<file path="src/rtl/ps2_pkg.sv">
// Shared types and constants for the PS/2 receiver: FSM states, scan-code
// prefix bytes and the odd-parity check.
package ps2_pkg;

  typedef enum logic [1:0] {
    ST_IDLE   = 2'd0,
    ST_DATA   = 2'd1,
    ST_PARITY = 2'd2,
    ST_STOP   = 2'd3
  } ps2_state_e;

  localparam logic [7:0] PS2_PREFIX_EXT = 8'hE0;
  localparam logic [7:0] PS2_PREFIX_REL = 8'hF0;

  // PS/2 uses odd parity: data bits plus parity bit must hold an odd count of ones.
  function automatic logic odd_parity_ok(input logic [7:0] data, input logic parity);
    return ^{data, parity};
  endfunction

endpackage

</file>
<file path="src/rtl/ps2_sync_fifo.sv">
// Small synchronous FIFO with a combinational head read; a push into a full
// FIFO without a simultaneous pop is dropped and flagged on o_drop.
module ps2_sync_fifo #(
  parameter int WIDTH = 8,
  parameter int DEPTH = 4
) (
  input  logic             i_clk,
  input  logic             i_rst_n,
  input  logic             i_push,
  input  logic [WIDTH-1:0] i_wdata,
  input  logic             i_pop,
  output logic [WIDTH-1:0] o_rdata,
  output logic             o_full,
  output logic             o_empty,
  output logic             o_drop
);

  localparam int AW = (DEPTH > 1) ? $clog2(DEPTH) : 1;
  localparam logic [AW:0] FULL_COUNT = (AW+1)'(DEPTH);

  logic [WIDTH-1:0] mem_reg [DEPTH];
  logic [AW-1:0]    wr_ptr_reg, rd_ptr_reg;
  logic [AW:0]      count_reg;
  logic             pop_ok, push_ok;

  assign o_empty = (count_reg == '0);
  assign o_full  = (count_reg == FULL_COUNT);
  // A pop in the same cycle frees the slot, so a full FIFO can still accept.
  assign pop_ok  = i_pop && !o_empty;
  assign push_ok = i_push && (!o_full || pop_ok);
  assign o_drop  = i_push && o_full && !pop_ok;
  assign o_rdata = o_empty ? '0 : mem_reg[rd_ptr_reg];

  always_ff @(posedge i_clk) begin
    if (push_ok) mem_reg[wr_ptr_reg] <= i_wdata;
  end

  // Depth is a power of two, so pointers wrap naturally.
  always_ff @(posedge i_clk or negedge i_rst_n) begin
    if (!i_rst_n) begin
      wr_ptr_reg <= '0;
      rd_ptr_reg <= '0;
      count_reg  <= '0;
    end else begin
      if (push_ok) wr_ptr_reg <= wr_ptr_reg + 1'b1;
      if (pop_ok)  rd_ptr_reg <= rd_ptr_reg + 1'b1;
      case ({push_ok, pop_ok})
        2'b10:   count_reg <= count_reg + 1'b1;
        2'b01:   count_reg <= count_reg - 1'b1;
        default: count_reg <= count_reg;
      endcase
    end
  end

endmodule

</file>
<file path="src/rtl/ps2_receiver.sv">
// PS/2 device-to-host frame receiver with byte FIFO. Optional macro
// PS2_PREFIX_DECODE_EN folds E0/F0 prefixes into flags on the following byte.
module ps2_receiver
  import ps2_pkg::*;
#(
  parameter int TIMEOUT_CYCLES = 50000,
  parameter int SYNC_STAGES    = 2,
  parameter int FIFO_DEPTH     = 4
) (
  input  logic       i_clk,
  input  logic       i_rst_n,
  input  logic       i_ps2_clk,
  input  logic       i_ps2_data,
  output logic [7:0] o_data,
  output logic       o_valid,
  input  logic       i_ready,
  output logic       o_extended,
  output logic       o_release,
  output logic       o_parity_err,
  output logic       o_frame_err,
  output logic       o_overflow
);

`ifdef PS2_PREFIX_DECODE_EN
  localparam int ENTRY_W = 10;
`else
  localparam int ENTRY_W = 8;
`endif
  localparam int TW = $clog2(TIMEOUT_CYCLES) + 1;
  localparam logic [TW-1:0] TMO_LAST = TW'(TIMEOUT_CYCLES - 1);

  logic [SYNC_STAGES-1:0] clk_sync_reg, data_sync_reg;
  logic                   ps2_clk_last_reg;
  logic                   ps2_fall, ps2_bit;

  ps2_state_e    state_reg, state_next;
  logic [2:0]    bit_idx_reg, bit_idx_next;
  logic [7:0]    shift_reg, shift_next;
  logic          parity_reg, parity_next;
  logic [TW-1:0] tmo_cnt_reg, tmo_next, tmo_inc;
  logic          frame_ok, parity_err, frame_err;

  logic               push;
  logic [ENTRY_W-1:0] push_data, fifo_rdata;
  logic               fifo_full, fifo_empty, fifo_drop, pop;

  always_ff @(posedge i_clk or negedge i_rst_n) begin
    if (!i_rst_n) begin
      clk_sync_reg     <= '1;
      data_sync_reg    <= '1;
      ps2_clk_last_reg <= 1'b1;
    end else begin
      clk_sync_reg     <= {clk_sync_reg[SYNC_STAGES-2:0], i_ps2_clk};
      data_sync_reg    <= {data_sync_reg[SYNC_STAGES-2:0], i_ps2_data};
      ps2_clk_last_reg <= clk_sync_reg[SYNC_STAGES-1];
    end
  end

  assign ps2_fall = ps2_clk_last_reg && !clk_sync_reg[SYNC_STAGES-1];
  assign ps2_bit  = data_sync_reg[SYNC_STAGES-1];
  assign tmo_inc  = tmo_cnt_reg + 1'b1;

  always_ff @(posedge i_clk or negedge i_rst_n) begin
    if (!i_rst_n) begin
      state_reg   <= ST_IDLE;
      bit_idx_reg <= '0;
      shift_reg   <= '0;
      parity_reg  <= 1'b0;
      tmo_cnt_reg <= '0;
    end else begin
      state_reg   <= state_next;
      bit_idx_reg <= bit_idx_next;
      shift_reg   <= shift_next;
      parity_reg  <= parity_next;
      tmo_cnt_reg <= tmo_next;
    end
  end

  always_comb begin
    state_next   = state_reg;
    bit_idx_next = bit_idx_reg;
    shift_next   = shift_reg;
    parity_next  = parity_reg;
    tmo_next     = '0;
    frame_ok     = 1'b0;
    parity_err   = 1'b0;
    frame_err    = 1'b0;
    // The timeout fires in the cycle the counter would step onto its last value.
    if (state_reg != ST_IDLE && !ps2_fall) begin
      if (tmo_inc == TMO_LAST) begin
        state_next   = ST_IDLE;
        bit_idx_next = '0;
        frame_err    = 1'b1;
      end else begin
        tmo_next = tmo_inc;
      end
    end
    if (ps2_fall) begin
      case (state_reg)
        ST_IDLE: begin
          if (!ps2_bit) begin
            state_next   = ST_DATA;
            bit_idx_next = '0;
          end
        end
        ST_DATA: begin
          shift_next   = {ps2_bit, shift_reg[7:1]};
          bit_idx_next = bit_idx_reg + 1'b1;
          if (bit_idx_reg == 3'd7) state_next = ST_PARITY;
        end
        ST_PARITY: begin
          parity_next = ps2_bit;
          state_next  = ST_STOP;
        end
        default: begin
          state_next = ST_IDLE;
          if (!ps2_bit)                               frame_err  = 1'b1;
          else if (odd_parity_ok(shift_reg, parity_reg)) frame_ok   = 1'b1;
          else                                        parity_err = 1'b1;
        end
      endcase
    end
  end

`ifdef PS2_PREFIX_DECODE_EN
  logic ext_reg, ext_next, rel_reg, rel_next;

  always_ff @(posedge i_clk or negedge i_rst_n) begin
    if (!i_rst_n) begin
      ext_reg <= 1'b0;
      rel_reg <= 1'b0;
    end else begin
      ext_reg <= ext_next;
      rel_reg <= rel_next;
    end
  end

  always_comb begin
    ext_next  = ext_reg;
    rel_next  = rel_reg;
    push      = 1'b0;
    push_data = {rel_reg, ext_reg, shift_reg};
    if (parity_err || frame_err) begin
      ext_next = 1'b0;
      rel_next = 1'b0;
    end else if (frame_ok) begin
      if (shift_reg == PS2_PREFIX_EXT)      ext_next = 1'b1;
      else if (shift_reg == PS2_PREFIX_REL) rel_next = 1'b1;
      else begin
        push     = 1'b1;
        ext_next = 1'b0;
        rel_next = 1'b0;
      end
    end
  end

  assign o_extended = fifo_rdata[8];
  assign o_release  = fifo_rdata[9];
`else
  assign push       = frame_ok;
  assign push_data  = shift_reg;
  assign o_extended = 1'b0;
  assign o_release  = 1'b0;
`endif

  ps2_sync_fifo #(
    .WIDTH (ENTRY_W),
    .DEPTH (FIFO_DEPTH)
  ) u_fifo (
    .i_clk   (i_clk),
    .i_rst_n (i_rst_n),
    .i_push  (push),
    .i_wdata (push_data),
    .i_pop   (pop),
    .o_rdata (fifo_rdata),
    .o_full  (fifo_full),
    .o_empty (fifo_empty),
    .o_drop  (fifo_drop)
  );

  assign o_valid      = !fifo_empty;
  assign pop          = o_valid && i_ready;
  assign o_data       = fifo_rdata[7:0];
  assign o_parity_err = parity_err;
  assign o_frame_err  = frame_err;
  // A drop can only happen while full; the qualifier documents that.
  assign o_overflow   = fifo_drop && fifo_full;

endmodule

</file>
<file path="config.mk">
export PLATFORM = ihp-sg13g2
export DESIGN_NAME = ps2_receiver
export DESIGN_NICKNAME = d
export VERILOG_FILES = /design/src/rtl/ps2_pkg.sv /design/src/rtl/ps2_sync_fifo.sv /design/src/rtl/ps2_receiver.sv
export SDC_FILE = /design/constraint.sdc
export NUM_CORES = 1
export LEC_CHECK = 0
export ABC_AREA = 1
export ABC_CLOCK_PERIOD_IN_PS = 2100
export BUFFER_PORTS_ARGS = -buffer_cell sg13g2_buf_2
export CAP_MARGIN = 40
export CORE_MARGIN = 20
export CORE_UTILIZATION = 45
export DETAILED_ROUTE_END_ITERATION = 6
export PLACE_DENSITY = 0.73
export SYNTH_ARGS = -nofsm -noshare
export SYNTH_HDL_FRONTEND = slang
export SYNTH_HIERARCHICAL = 1
export SYNTH_SLANG_ARGS = --single-unit
</file>
<file path="constraint.sdc">
create_clock -name i_clk -period 2.1 [get_ports i_clk]
set_input_delay 0.21 -clock i_clk [delete_from_list [all_inputs] [get_ports i_clk]]
set_output_delay 0.21 -clock i_clk [all_outputs]
set_load 0.02 [all_outputs]
</file>
After elaboration in Yosys (flattened, before gate mapping)

Memory sizes are Yosys's and may differ from the RTL's.
Index checks and enable logic that the tools add are counted.

Add/subtract/negate cells: 6
Equal/unequal tests: 7
Multiplexer cells: 30
Reduce and logical (&&, ||, !) cells: 22

Operators by type and width:

| operator                                              | number |
|---|---|
| 2-to-1 mux 17 bit                                     | 2 |
| adder 17 x 1 -> 17 bit, second input constant         | 1 |
| equality test 17 x 16 -> 1 bit, second input constant | 1 |
| 2-to-1 mux 1 bit                                      | 15 |
| 2-to-1 mux 3 bit                                      | 4 |
| case mux 3 bit (2 select lines)                       | 2 |
| 2-to-1 mux 2 bit                                      | 5 |
| parity 9 bit                                          | 1 |
| logical AND 1 bit                                     | 8 |
| 2-to-1 mux 8 bit                                      | 1 |
| adder 3 x 1 -> 3 bit, second input constant           | 2 |
| equality test 3 bit, second input constant            | 2 |
| case mux 2 bit (3 select lines)                       | 1 |
| zero test 1 bit                                       | 5 |
| adder 2 x 1 -> 2 bit, second input constant           | 2 |
| equality test 2 x 1 -> 1 bit, second input constant   | 2 |
| equality test 2 bit, second input constant            | 2 |
| AND reduction 2 bit                                   | 2 |
| nonzero test 2 bit                                    | 2 |
| zero test 3 bit                                       | 1 |
| OR reduction 3 bit                                    | 1 |
| subtractor 3 x 1 -> 3 bit, second input constant      | 1 |
| zero test 2 bit                                       | 1 |
| logical OR 1 bit                                      | 1 |

Flip-flop bits (word level): 43
Bits in writable memories: 32
Input port bits: 5
Output and inout bits: 14
Logic and storage cells: 77
Memories kept: 1

Memories:

| memory         | depth | width | read ports | clocked after Yosys merged registers in | write ports | line                | text |
|---|---|---|---|---|---|---|---|
| u_fifo.mem_reg | 4     | 8     | 1          | 0                                       | 1           | ps2_sync_fifo.sv:21 | `logic [WIDTH-1:0] mem_reg [DEPTH];` |

Logic depth before layout (Yosys ltp)

Gate-level depths: netlist of run 1.

Depth in word-level cells: 8
Mapped depth: 13
Mapped depth without buffers: 12

By module

Netlist of run 1, hierarchy kept.

Modules (own cells, without submodules):

| module        | instances | cells each | area an instance (µm²) | sequential area each (µm²) |
|---|---|---|---|---|
| ps2_sync_fifo | 1         | 222        | 3,578.0                | 1,910.6 |
| ps2_receiver  | 1         | 181        | 3,050.0                | 1,763.6 |

Worst setup path before layout of run 1

No wires, ideal clock.

Path type: register to register
From: register shift_reg[7] (netlist: push_data[7])
To: memory u_fifo.mem_reg[0][4]
Library setup time: 0.127 ns
Arrival: 1.327 ns
Data required time: 1.973 ns
Setup slack: 0.646 ns
Stages on the path, launching flop included: 12
Buffers on the path: 2
Period minus slack after synthesis: 1.454 ns
Cell sequence: dfrbpq_1 xnor2_1 xnor2_1 xnor2_1 xnor2_1 nor4_1 nand2_2 inv_2 nand3_1 buf_8 buf_16 o21ai_1

Word-level cells in the longest chain between the ends: 8

Ends and longest elaborated chain:

| element                                | line                | text |
|---|---|---|
| start: declaration                     | ps2_receiver.sv:38  | `logic [7:0] shift_reg, shift_next;` |
| start signal: assignment               | ps2_receiver.sv:73  | `shift_reg <= shift_next;` |
| parity 9 bit                           | ps2_pkg.sv:17       | `return ^{data, parity};` |
| 2-to-1 mux 1 bit                       | ps2_receiver.sv:118 | `else if (odd_parity_ok(shift_reg, parity_reg)) frame_ok = 1'b1;` |
| 2-to-1 mux 1 bit                       | ps2_receiver.sv:117 | `if (!ps2_bit) frame_err = 1'b1;` |
| 2-to-1 mux 1 bit                       | ps2_receiver.sv:99  | `case (state_reg)` |
| 2-to-1 mux 1 bit                       | ps2_receiver.sv:98  | `if (ps2_fall) begin` |
| named net frame_ok                     | ps2_receiver.sv:41  | `logic frame_ok, parity_err, frame_err;` |
| logical AND 1 bit                      | ps2_sync_fifo.sv:30 | `assign push_ok = i_push && (!o_full \|\| pop_ok);` |
| 2-to-1 mux 1 bit                       | ps2_sync_fifo.sv:35 | `if (push_ok) mem_reg[wr_ptr_reg] <= i_wdata;` |
| 2-to-1 mux 1 bit (implied by the code) | ps2_sync_fifo.sv:35 |  |
| end: declaration                       | ps2_sync_fifo.sv:21 |  |

The timed path passes the listed nets, and every way through them passes these cells.

Final worst setup path of run 1

From: register shift_reg[7] (netlist: push_data[7])
To: output o_overflow

Word-level cells in the longest chain between the ends: 8

Ends and longest elaborated chain:

| element                         | line                | text |
|---|---|---|
| parity 9 bit                    | ps2_pkg.sv:17       |  |
| 2-to-1 mux 1 bit                | ps2_receiver.sv:118 |  |
| 2-to-1 mux 1 bit                | ps2_receiver.sv:117 |  |
| 2-to-1 mux 1 bit                | ps2_receiver.sv:99  |  |
| 2-to-1 mux 1 bit                | ps2_receiver.sv:98  |  |
| named net frame_ok              | ps2_receiver.sv:41  |  |
| logical AND 1 bit (2 in series) | ps2_sync_fifo.sv:31 | `assign o_drop = i_push && o_full && !pop_ok;` |
| named net fifo_drop             | ps2_receiver.sv:45  | `logic fifo_full, fifo_empty, fifo_drop, pop;` |
| logical AND 1 bit               | ps2_receiver.sv:187 | `assign o_overflow = fifo_drop && fifo_full;` |
| end: declaration                | ps2_receiver.sv:21  | `output logic o_overflow` |

The timed path passes the listed nets, and every way through them passes these cells.

==> impl_metrics.py, run 1 <==
metrics = {
    "timing": {
        "slew_violations": 0,
        "finalSetupViolations": 0,
        "rsz0062_at_grt": "no",
        "post-route-period-util_pct": 90.6,
        "drv_fanout": 1,
        "hold_violations": 0,
        "fmax_ghz": 0.526,
        "max_slew_margin_pct": 83.7,
        "setup_tns_ns": 0,
        "tightest_slew_ns": 0.408,
        "clock_skew_ns": 0.00892,
        "min_period_ns": 1.90,
    },
    "grt": {
        "grt_max_degree": 17,
        "antenna_found_initial": 0,
        "grt_pass1_vias": 2761,
        "grt_pass1_wl_mm": 16.0,
        "grt_usage_pct": 5.31,
        "overflow": 0,
    },
    "placement": {
        "port-buffer-count": 16,
        "dpl_cell_area_mm2": 0.00693,
        "dpl.hpwl_mm": 7.15,
        "gp_congestion": 0.482,
    },
    "synth": {
        "synth_area_mm2": 0.00663,
        "yosys.area.top_type": "dfrbpq_1",
        "ys.flop_type": "dfrbpq_1",
        "synthCells": 403,
        "synthTopCellsByCount": "75 x dfrbpq_1, 52 x nand2_1, 49 x inv_1, 49 x o21ai_1, 27 x nor2_1",
        "postSynthAreaPerCell_um2": 16.4,
        "synth-warning-count": 4,
        "synth_top_area_share_pct": 55.4,
        "synth_cell_types": 32,
        "seq_area_frac_synth_pct": 55.4,
        "yosysMostFrequentCell": "dfrbpq_1",
        "synth-seq-cells": 75,
        "synthTopCellsByArea": "dfrbpq_1 55%, o21ai_1 6.7%, nand2_1 5.7%",
    },
    "flow_run": {
        "cap_violations": 0,
    },
    "pwr": {
        "pwr-share-seq_pct": 61.7,
        "peakVddDrop_uv": 6070,
        "p_sw_share_pct": 19.5,
        "p_clk_share_pct": 26.8,
        "power.density_mw_per_mm2": 479,
        "internal_power_uw": 2850,
        "leakagePower_uw": 0.458,
        "power_switching_uw": 688,
        "power_frac_comb_pct": 11.4,
    },
    "critical_path": {
        "required_ns": 1.89,
        "critPathKind": "flip-flop to output pin",
        "end_kind": "output pin",
        "cp-start-kind": "flip-flop",
        "worst-endpoint-arrival_ns": 1.69,
        "worstPathMaxFanout": 4,
    },
    "final_layout": {
        "multi_input_area_mm2": 0.00241,
        "seq_area_mm2": 0.00367,
        "nFillCells": 796,
        "final_nets": 486,
        "design_area_mm2": 0.00738,
        "diodes": 0,
        "area_delta_synth_final_pct": 11.3,
        "largest_reg_flops": 32,
        "drive_above_1_share_pct": 11.2,
    },
    "die": {
        "fp.dieW_um": 161,
        "dieArea_mm2": 0.0260,
        "num_io_pins": 19,
        "tap_cells": 0,
        "start_util_pct": 46.8,
        "core_area_mm2": 0.0142,
        "die_height_um": 161,
        "fp-row-count": 31,
    },
    "detailed_routing": {
        "num_vias": 2680,
        "drc": 0,
        "vias_per_cell": 5.54,
        "drt_iter0_drc": 115,
        "wl_per_cell_um": 19.6,
        "drtPass1Iterations": 4,
        "wl_mm": 9.50,
        "ant_nets": 0,
    },
    "hold_path": {
        "holdCritPathClass": "input pin to async pin",
    },
    "clocking": {
        "worstSkewPairLatency_ns": 0.33,
        "cts_sinks": 75,
        "clk_pin_slew_worst_paths_ns": 0.03,
        "cts-root-buf": "buf_4",
        "clockBufferDepth": 2,
        "h-tree-depth": 4,
        "cts_buffers": 17,
        "cts_tree": "done",
        "cts_setup_buffers": 0,
    },
    "status": {
        "violations": "max-fanout violations",
        "status": "finished, violations left",
    },
}
-- worst paths after layout --
kind | from | to | slack [ns] | depth (start not counted)
worst max register to register | push_data[7] | u_fifo/mem_reg[2][5] | 0.38 | 10
worst max-delay path | push_data[7] | o_overflow | 0.20 | 10
worst min register to register | clk_sync_reg[0] | clk_sync_reg[1] | 0.19 | 0
worst min-delay path | i_rst_n | bit_idx_reg[0] | 0.09 | 1
max in group asynchronous | i_rst_n | push_data[4] | 1.48 | 3
min in group i_clk | clk_sync_reg[0] | clk_sync_reg[1] | 0.19 | 0
-- metal layers --
metal / wire (µm) / vias up / global-route usage [%]
Metal5: 24 / - / 0
Metal4: 76 / 4 / 0
Metal3: 4270 / 16 / 8.64
Metal2: 5140 / 1173 / 13.1
Metal1: - / 1487 / -
-- cell type report --
class | count | area share (%)
clock inverter | 5 | 0.369
multi-input combinational | 261 | 32.7
inverter | 51 | 3.81
sequential | 75 | 49.8
timing repair buffer | 41 | 4.70
clock buffer | 17 | 5.31
tie | 34 | 3.34
-- repair_timing --
action / in CTS / in global routing
hold buffers: 2 / 0
hold endpoints to repair: 2 / 0
resized for setup: 0 / 0
-- cell families after synthesis --
logic type             share of synthesized area [%]
XOR/XNOR                                        3.07
buffers and inverters                           7.99
other                                          0.219
AND/OR/NAND/NOR                                 22.7
flip-flops                                      55.4
AO/OA/AOI/OAI                                   9.77
multiplexers                                   0.821
-- worst max-delay path, cell delays in order, from the launching register on --
cell and delay, ns:
dfrbpq_1 0.20, xnor2_1 0.11, xnor2_1 0.11, xnor2_1 0.12, xnor2_1 0.12, nor4_1 0.27, inv_1 0.15, nor2_1 0.10
nand2_1 0.07, inv_1 0.03, buf_2 0.09
-- per-stage QoR --
step           hold WS [ns]  worst slack, ns  util (%)  std cells  power [µW]
5_1_grt              0.0820           0.0158      52.0        484        3670
2_1_floorplan         0.184            0.646         -        435        2490
3_5_place_dp          0.184            0.367      48.9        460        2600
3_3_place_gp          0.186            0.434      48.9        460        2590
6_report             0.0945            0.198      52.0        484        3530
4_1_cts              0.0833            0.178      52.0        484        3560
-- layout by cell type (no fill, tap or decap), drive strengths merged, types with 6 or more instances in the layout --
| cell | synthesis | routed |
|---|---|---|
| xnor2 | 13 | 13 |
| nand2b | 19 | 19 |
| inv | 51 | 56 |
| nor2 | 31 | 31 |
| buf | 14 | 56 |
| nor2b | 6 | 6 |
| nor3 | 19 | 19 |
| nand3 | 26 | 26 |
| o21ai | 49 | 49 |
| tiehi | 1 | 32 |
| dfrbpq | 75 | 75 |
| a21oi | 21 | 21 |
| nand2 | 61 | 61 |
-- power groups by stage --
stage	Combinational, µW	Clock [µW]	Sequential (µW)
finish	405	947	2180
global route	460	1020	2190
CTS	409	971	2180
detailed placement	400	0	2200
global placement	390	0	2200
floorplan	307	0	2180
Power figures use the tool's default switching activity.
==> run 2: changes to the inputs <==
--- a/config.mk
+++ b/config.mk
@@ -13,7 +13,7 @@
 export CORE_UTILIZATION = 45
 export DETAILED_ROUTE_END_ITERATION = 6
 export PLACE_DENSITY = 0.73
+export SLEW_MARGIN = 20
 export SYNTH_ARGS = -nofsm -noshare
 export SYNTH_HDL_FRONTEND = slang
-export SYNTH_HIERARCHICAL = 1
 export SYNTH_SLANG_ARGS = --single-unit
==> run 2 against run 1 <==
The run still ends with max-fanout violations unresolved. Count of clock-buffer cells in the layout is the same. Hold slack worse by 0.0016 ns. Flip-flop and latch count stayed put. Core utilization up 4.4 points. Via count is 7.4% higher. Sequential share of layout area shrank 1.5 points. Area after synthesis down 3.5%. Total power up 14%. Clock skew decreased by 0.0036 ns.
==> impl_metrics.py, run 2 <==
metrics = {
    "critical_path": {
        "worstPathCellList": "nand2_2 > nor2_2 > nand4_1 > buf_1 > nor3_2 > nand4_1 > buf_2 > nor3_2 > xnor2_1 > nand3_1 > nand2_1 > buf_2",
        "required_ns": 1.89,
        "worst-endpoint-arrival_ns": 1.87,
        "end_kind": "output pin",
        "critPathKind": "flip-flop to output pin",
        "cp-start-kind": "flip-flop",
        "max_stage_delay_ns": 0.20,
        "ff2ff_setup_slack_ns": 0.12,
        "cp_top_family": "simple AND/OR/NAND/NOR gates",
        "worstPathMaxFanout": 4,
        "crit_buf_inv": 3,
        "cp_slowest_cell": "dfrbpq_2",
    },
    "grt": {
        "antenna_found_initial": 0,
        "grt_pass1_wl_mm": 17.3,
        "grt_pass1_vias": 2911,
        "overflow": 0,
        "grt_max_degree": 17,
        "grt_usage_pct": 5.86,
    },
    "timing": {
        "clock_skew_ns": 0.00529,
        "finalSetupViolations": 0,
        "tightest_slew_ns": 0.236,
        "fmax_ghz": 0.481,
        "slew_violations": 0,
        "rsz0062_at_grt": "yes",
        "drv_fanout": 1,
        "hold_violations": 0,
        "post-route-period-util_pct": 98.9,
        "max_slew_margin_pct": 90.6,
        "post-route-worst-setup-slack_ns": 0.0226,
        "min_period_ns": 2.08,
    },
    "final_layout": {
        "final_cell_mix": "71 x dfrbpq_1, 64 x nand2_1, 57 x buf_1",
        "area_delta_synth_final_pct": 19.1,
        "final_common_cell": "dfrbpq_1",
        "final_nets": 518,
        "largest_reg_flops": 32,
        "nFillCells": 756,
        "fin_util_pct": 56.4,
        "diodes": 0,
        "drive_above_1_share_pct": 10.5,
    },
    "clocking": {
        "cts_tree": "done",
        "h-tree-depth": 4,
        "clockBufferDepth": 2,
        "worstSkewPairLatency_ns": 0.33,
        "cts-root-buf": "buf_4",
        "cts_buffers": 17,
        "clk_pin_slew_worst_paths_ns": 0.03,
        "cts_sinks": 75,
    },
    "synth": {
        "synthCells": 394,
        "synth_cell_types": 26,
        "synth_top_area_share_pct": 57.4,
        "synth-warning-count": 1,
        "yosysMostFrequentCell": "dfrbpq_1",
        "ys.flop_type": "dfrbpq_1",
        "yosys.area.top_type": "dfrbpq_1",
        "postSynthAreaPerCell_um2": 16.2,
        "synthTopCellsByArea": "dfrbpq_1 57%, nand2_1 7.3%, o21ai_1 7.1%",
        "synthTopCellsByCount": "75 x dfrbpq_1, 64 x nand2_1, 50 x o21ai_1",
        "synth_area_mm2": 0.00640,
        "seq_area_frac_synth_pct": 57.4,
        "synth-seq-cells": 75,
    },
    "detailed_routing": {
        "ant_nets": 0,
        "wl_per_cell_um": 20.4,
        "num_vias": 2878,
        "vias_per_cell": 5.58,
        "drt_iter0_drc": 151,
        "wl_mm": 10.5,
        "drc": 0,
        "drtPass1Iterations": 4,
    },
    "die": {
        "fp-row-count": 30,
        "start_util_pct": 47.4,
        "core_area_mm2": 0.0135,
        "num_io_pins": 19,
        "fp.dieW_um": 159,
        "dieArea_mm2": 0.0253,
        "tap_cells": 0,
        "die_height_um": 159,
    },
    "placement": {
        "pre_cts_slack_ns": 0.201,
        "port-buffer-count": 16,
        "dpl.hpwl_mm": 7.32,
        "gp_congestion": 0.505,
    },
    "pwr": {
        "leakagePower_uw": 0.401,
        "peakVddDrop_uv": 18300,
        "power.density_mw_per_mm2": 528,
    },
    "flow_run": {
        "cap_violations": 0,
    },
    "hold_path": {
        "holdCritPathClass": "input pin to async pin",
    },
    "status": {
        "violations": "max-fanout violations",
        "status": "finished, violations left",
    },
}
==> run 2: cell types whose count changed after synthesis, sizes merged, moves of 3 or more <==
cell	change
nor3	-5
inv	-8
nand3	-8
mux2	-3
and2	+3
xnor2	+7
nand2	+7
==> run 2: area by class of cell <==
type	instances	area [µm²]	share of cell area (%)
Inverter	43	234	3.07
Timing Repair Buffer	80	651	8.55
Clock buffer	17	392	5.15
Clock inverter	5	27.2	0.357
Tie cell	34	247	3.24
Sequential cell	75	3680	48.3
Multi-Input combinational cell	262	2380	31.3
==> run 2: cells by family after synthesis <==
family,share of synthesized area (%)
AND/OR/NAND/NOR,21.4
flip-flops,57.4
buffers and inverters,5.33
AO/OA/AOI/OAI,10.6
other,0.227
XOR/XNOR,4.99
==> run 2: power by group <==
group | total, µW | internal (µW) | switching (µW)
logic | 833 | 304 | 529
clock network | 952 | 580 | 371
registers | 2240 | 2150 | 83.1
total | 4020 | 3040 | 983
==> run 2: per-stage QoR <==
| stage | std cells | TNS, ns | cell area, µm² | total power (µW) | hold WS [ns] |
|---|---|---|---|---|---|
| global placement | 454 | 0 | 6840 | 3050 | 0.185 |
| CTS | 506 | 0 | 7500 | 4040 | 0.0862 |
| floorplan | 426 | 0 | 6630 | 2820 | 0.184 |
| global route | 516 | -0.158 | 7620 | 4220 | 0.0757 |
| detailed placement | 454 | 0 | 6840 | 3080 | 0.184 |
| finish | 516 | 0 | 7620 | 4020 | 0.0929 |
==> run 2: final timing paths <==
check | from | endpoint | depth (start not counted)
worst max-delay path | tmo_cnt_reg[2] | o_frame_err | 12
worst min-delay path | i_rst_n | bit_idx_reg[2] | 1
worst max register to register | tmo_cnt_reg[2] | tmo_cnt_reg[7] | 23
worst min register to register | data_sync_reg[0] | data_sync_reg[1] | 0
max in group asynchronous | i_rst_n | tmo_cnt_reg[11] | 3
min in group i_clk | i_ready | u_fifo.rd_ptr_reg[0] | 4
==> run 2: layer usage <==
layer	vias to the layer above	wire [µm]	share of wire, %	track usage, %
Metal1	1531	-	-	-
Metal2	1298	5680	54	14.3
Metal3	49	4570	43	9.49
Metal4	0	269	2.6	0.267
Metal5	-	0	0	0
==> run 2: what timing repair did <==
item	4_1_cts	5_1_grt
setup buffers	28	15
hold endpoints to repair	2	0
endpoints found under the setup margin	1	10
hold buffers	2	0
gates resized for setup	1	12
pin swaps	3	12
==> run 3: changes to the inputs <==
--- a/config.mk
+++ b/config.mk
@@ -5,7 +5,6 @@
 export SDC_FILE = /design/constraint.sdc
 export NUM_CORES = 1
 export LEC_CHECK = 0
-export ABC_AREA = 1
 export ABC_CLOCK_PERIOD_IN_PS = 2100
 export BUFFER_PORTS_ARGS = -buffer_cell sg13g2_buf_2
 export CAP_MARGIN = 40
==> run 3 against run 2 <==
The run still ends with max-fanout violations unresolved. Worst setup slack better by 0.17 ns. First-iteration DRC count down 2.0%. Final area down 2.4%. Register-to-register slack better by 0.31 ns. Flip-flop and latch count unchanged. Via count down 18%. Largest power group unchanged. Critical path type unchanged.
==> impl_metrics.py, run 3 <==
metrics = {
    "grt": {
        "top_usage_layer": "Metal2",
        "grt_pass1_wl_mm": 15.4,
        "grt_max_degree": 17,
        "grt_use_metal4_pct": 0.0703,
        "grt_usage_pct": 5.25,
        "antenna_found_initial": 0,
        "overflow": 0,
        "grt_use_metal3_pct": 8.21,
        "grt_util_metal2_pct": 13.3,
        "grt_pass1_vias": 2512,
    },
    "synth": {
        "seq_area_frac_synth_pct": 56.0,
        "yosys.area.top_type": "dfrbpq_1",
        "yosysMostFrequentCell": "dfrbpq_1",
        "synth_area_mm2": 0.00656,
        "synthCells": 311,
        "synth_top_area_share_pct": 56.0,
        "synth-seq-cells": 75,
        "synth-warning-count": 1,
        "synth_cell_types": 35,
        "synthTopCellsByCount": "75 x dfrbpq_1, 41 x mux2_1, 27 x nor2_1",
        "synthTopCellsByArea": "dfrbpq_1 56%, mux2_1 11%, mux4_1 4.6%",
        "ys.flop_type": "dfrbpq_1",
        "postSynthAreaPerCell_um2": 21.1,
    },
    "die": {
        "dieArea_mm2": 0.0258,
        "fp.dieW_um": 161,
        "tap_cells": 0,
        "start_util_pct": 46.5,
        "fp-row-count": 31,
        "core_area_mm2": 0.0141,
        "die_height_um": 161,
        "num_io_pins": 19,
    },
    "critical_path": {
        "cp-start-kind": "flip-flop",
        "max_stage_delay_ns": 0.25,
        "required_ns": 1.89,
        "cp_slowest_cell": "dfrbpq_1",
        "worst-endpoint-arrival_ns": 1.70,
        "worstPathCellList": "nand4_1 > buf_1 > buf_1 > nor3_1 > o21ai_1 > a21oi_2 > a22oi_1 > o21ai_1 > buf_2",
        "crit_buf_inv": 3,
        "cp_top_family": "compound AO/OA/AOI/OAI gates",
        "worstPathMaxFanout": 7,
        "end_kind": "output pin",
        "critPathKind": "flip-flop to output pin",
    },
    "placement": {
        "pre_cts_slack_ns": 0.373,
        "port-buffer-count": 16,
        "placed_cells": 361,
        "gp_congestion": 0.487,
        "dpl.hpwl_mm": 6.72,
    },
    "detailed_routing": {
        "num_vias": 2346,
        "wl_per_cell_um": 23.7,
        "drc": 0,
        "wl_mm": 9.32,
        "vias_per_cell": 5.97,
        "wl_metal4_um": 228,
        "ant_nets": 0,
        "wl_metal3_mm": 4.00,
        "drtPass1Iterations": 4,
        "drt_iter0_drc": 148,
        "wl_metal2_mm": 5.09,
    },
    "hold_path": {
        "holdCritPathClass": "input pin to async pin",
    },
    "final_layout": {
        "drive_above_1_share_pct": 9.41,
        "area_delta_synth_final_pct": 13.3,
        "final_cell_mix": "75 x dfrbpq_1, 41 x mux2_1, 32 x tiehi",
        "largest_reg_flops": 32,
        "final_nets": 395,
        "final_common_cell": "dfrbpq_1",
        "final_cells": 393,
        "fin_util_pct": 52.6,
        "diodes": 0,
    },
    "pwr": {
        "power.density_mw_per_mm2": 446,
        "fin_total_pwr_uw": 3310,
        "peakVddDrop_uv": 4830,
        "leakagePower_uw": 0.459,
    },
    "timing": {
        "clock_skew_ns": 0.00991,
        "tightest_slew_ns": 0.329,
        "post-route-period-util_pct": 90.9,
        "slew_violations": 0,
        "hold_violations": 0,
        "finalSetupViolations": 0,
        "fmax_ghz": 0.524,
        "setup_tns_ns": 0,
        "post-route-worst-setup-slack_ns": 0.191,
        "drv_fanout": 1,
        "max_slew_margin_pct": 86.9,
        "min_period_ns": 1.91,
    },
    "clocking": {
        "cts-root-buf": "buf_4",
        "clk_pin_slew_worst_paths_ns": 0.03,
        "worstSkewPairLatency_ns": 0.34,
        "h-tree-depth": 4,
        "cts_sinks": 75,
        "cts_buffers": 17,
        "clockBufferDepth": 2,
        "cts_tree": "done",
    },
    "flow_run": {
        "cap_violations": 0,
    },
    "status": {
        "violations": "max-fanout violations",
        "status": "finished, violations left",
    },
}
==> run 3: cell types whose count changed after synthesis, sizes merged, moves of 6 or more <==
cell	change
mux2	+41
inv	-34
a21oi	-15
nand3b	+6
nand3	-10
nand2	-51
nor3	-10
nand2b	-12
and2	+9
mux4	+8
xor2	+8
o21ai	-33
==> run 3: timing repair <==
item	in CTS	in global routing
endpoints found under the hold margin	2	0
setup endpoints to repair	1	1
setup buffers	2	6
hold buffers	2	0
pin swaps	1	2
resized for setup	0	0
==> run 3: final timing paths <==
kind / from / to / slack [ns] / cells past startpoint
worst min-delay path: i_rst_n / clk_sync_reg[0] / 0.09 / 1
max in group asynchronous: i_rst_n / tmo_cnt_reg[8] / 1.48 / 3
worst max register to register: push_data[4] / u_fifo.mem_reg[0][7] / 0.43 / 7
worst max-delay path: tmo_cnt_reg[0] / o_frame_err / 0.19 / 9
min in group i_clk: data_sync_reg[0] / data_sync_reg[1] / 0.19 / 0
worst min register to register: data_sync_reg[0] / data_sync_reg[1] / 0.19 / 0
==> run 3: area by class of cell <==
cell class | count | area [µm²]
fill | 752 | 6690
sequential | 75 | 3670
multi-input combinational | 211 | 2690
clock buffer | 17 | 392
timing repair buffer | 42 | 352
tie | 34 | 247
inverter | 9 | 49.0
clock inverter | 5 | 27.2
==> run 3: logic make-up after synthesis <==
group / after synthesis / synth area share (%)
AND/OR/NAND/NOR: 102 / 13.9
buffers and inverters: 23 / 2.77
other: 2 / 0.221
AO/OA/AOI/OAI: 32 / 4.89
flip-flops: 75 / 56.0
XOR/XNOR: 28 / 6.19
multiplexers: 49 / 16.0
==> run 3: worst register-to-register path, delay by kind of cell, from the launching register on <==
family        cells  stage delay [ns]
flops             1             0.26
xor+xnor          3             0.40
mux               2             0.40
buf+inv           1             0.15
simple gates      1             0.36
==> run 3: power by group <==
group | internal (µW) | switching, µW | total (µW)
clock | 581 | 366 | 947
combinational | 124 | 113 | 236
sequential | 2040 | 87.8 | 2130
total | 2750 | 566 | 3310
==> run 3: layer usage <==
| layer | part of all wire [%] | vias up |
|---|---|---|
| Metal5 | 0 | - |
| Metal4 | 2.4 | 0 |
| Metal3 | 43 | 43 |
| Metal2 | 55 | 1028 |
| Metal1 | - | 1275 |
==> run 3: metrics by stage <==
stage                     hold WS [ns]  instance area [µm²]
after floorplan                  0.184                 6790
after global placement           0.185                 6920
after detailed placement         0.186                 6920
after CTS                       0.0722                 7390
after global routing            0.0782                 7430
final                           0.0901                 7430
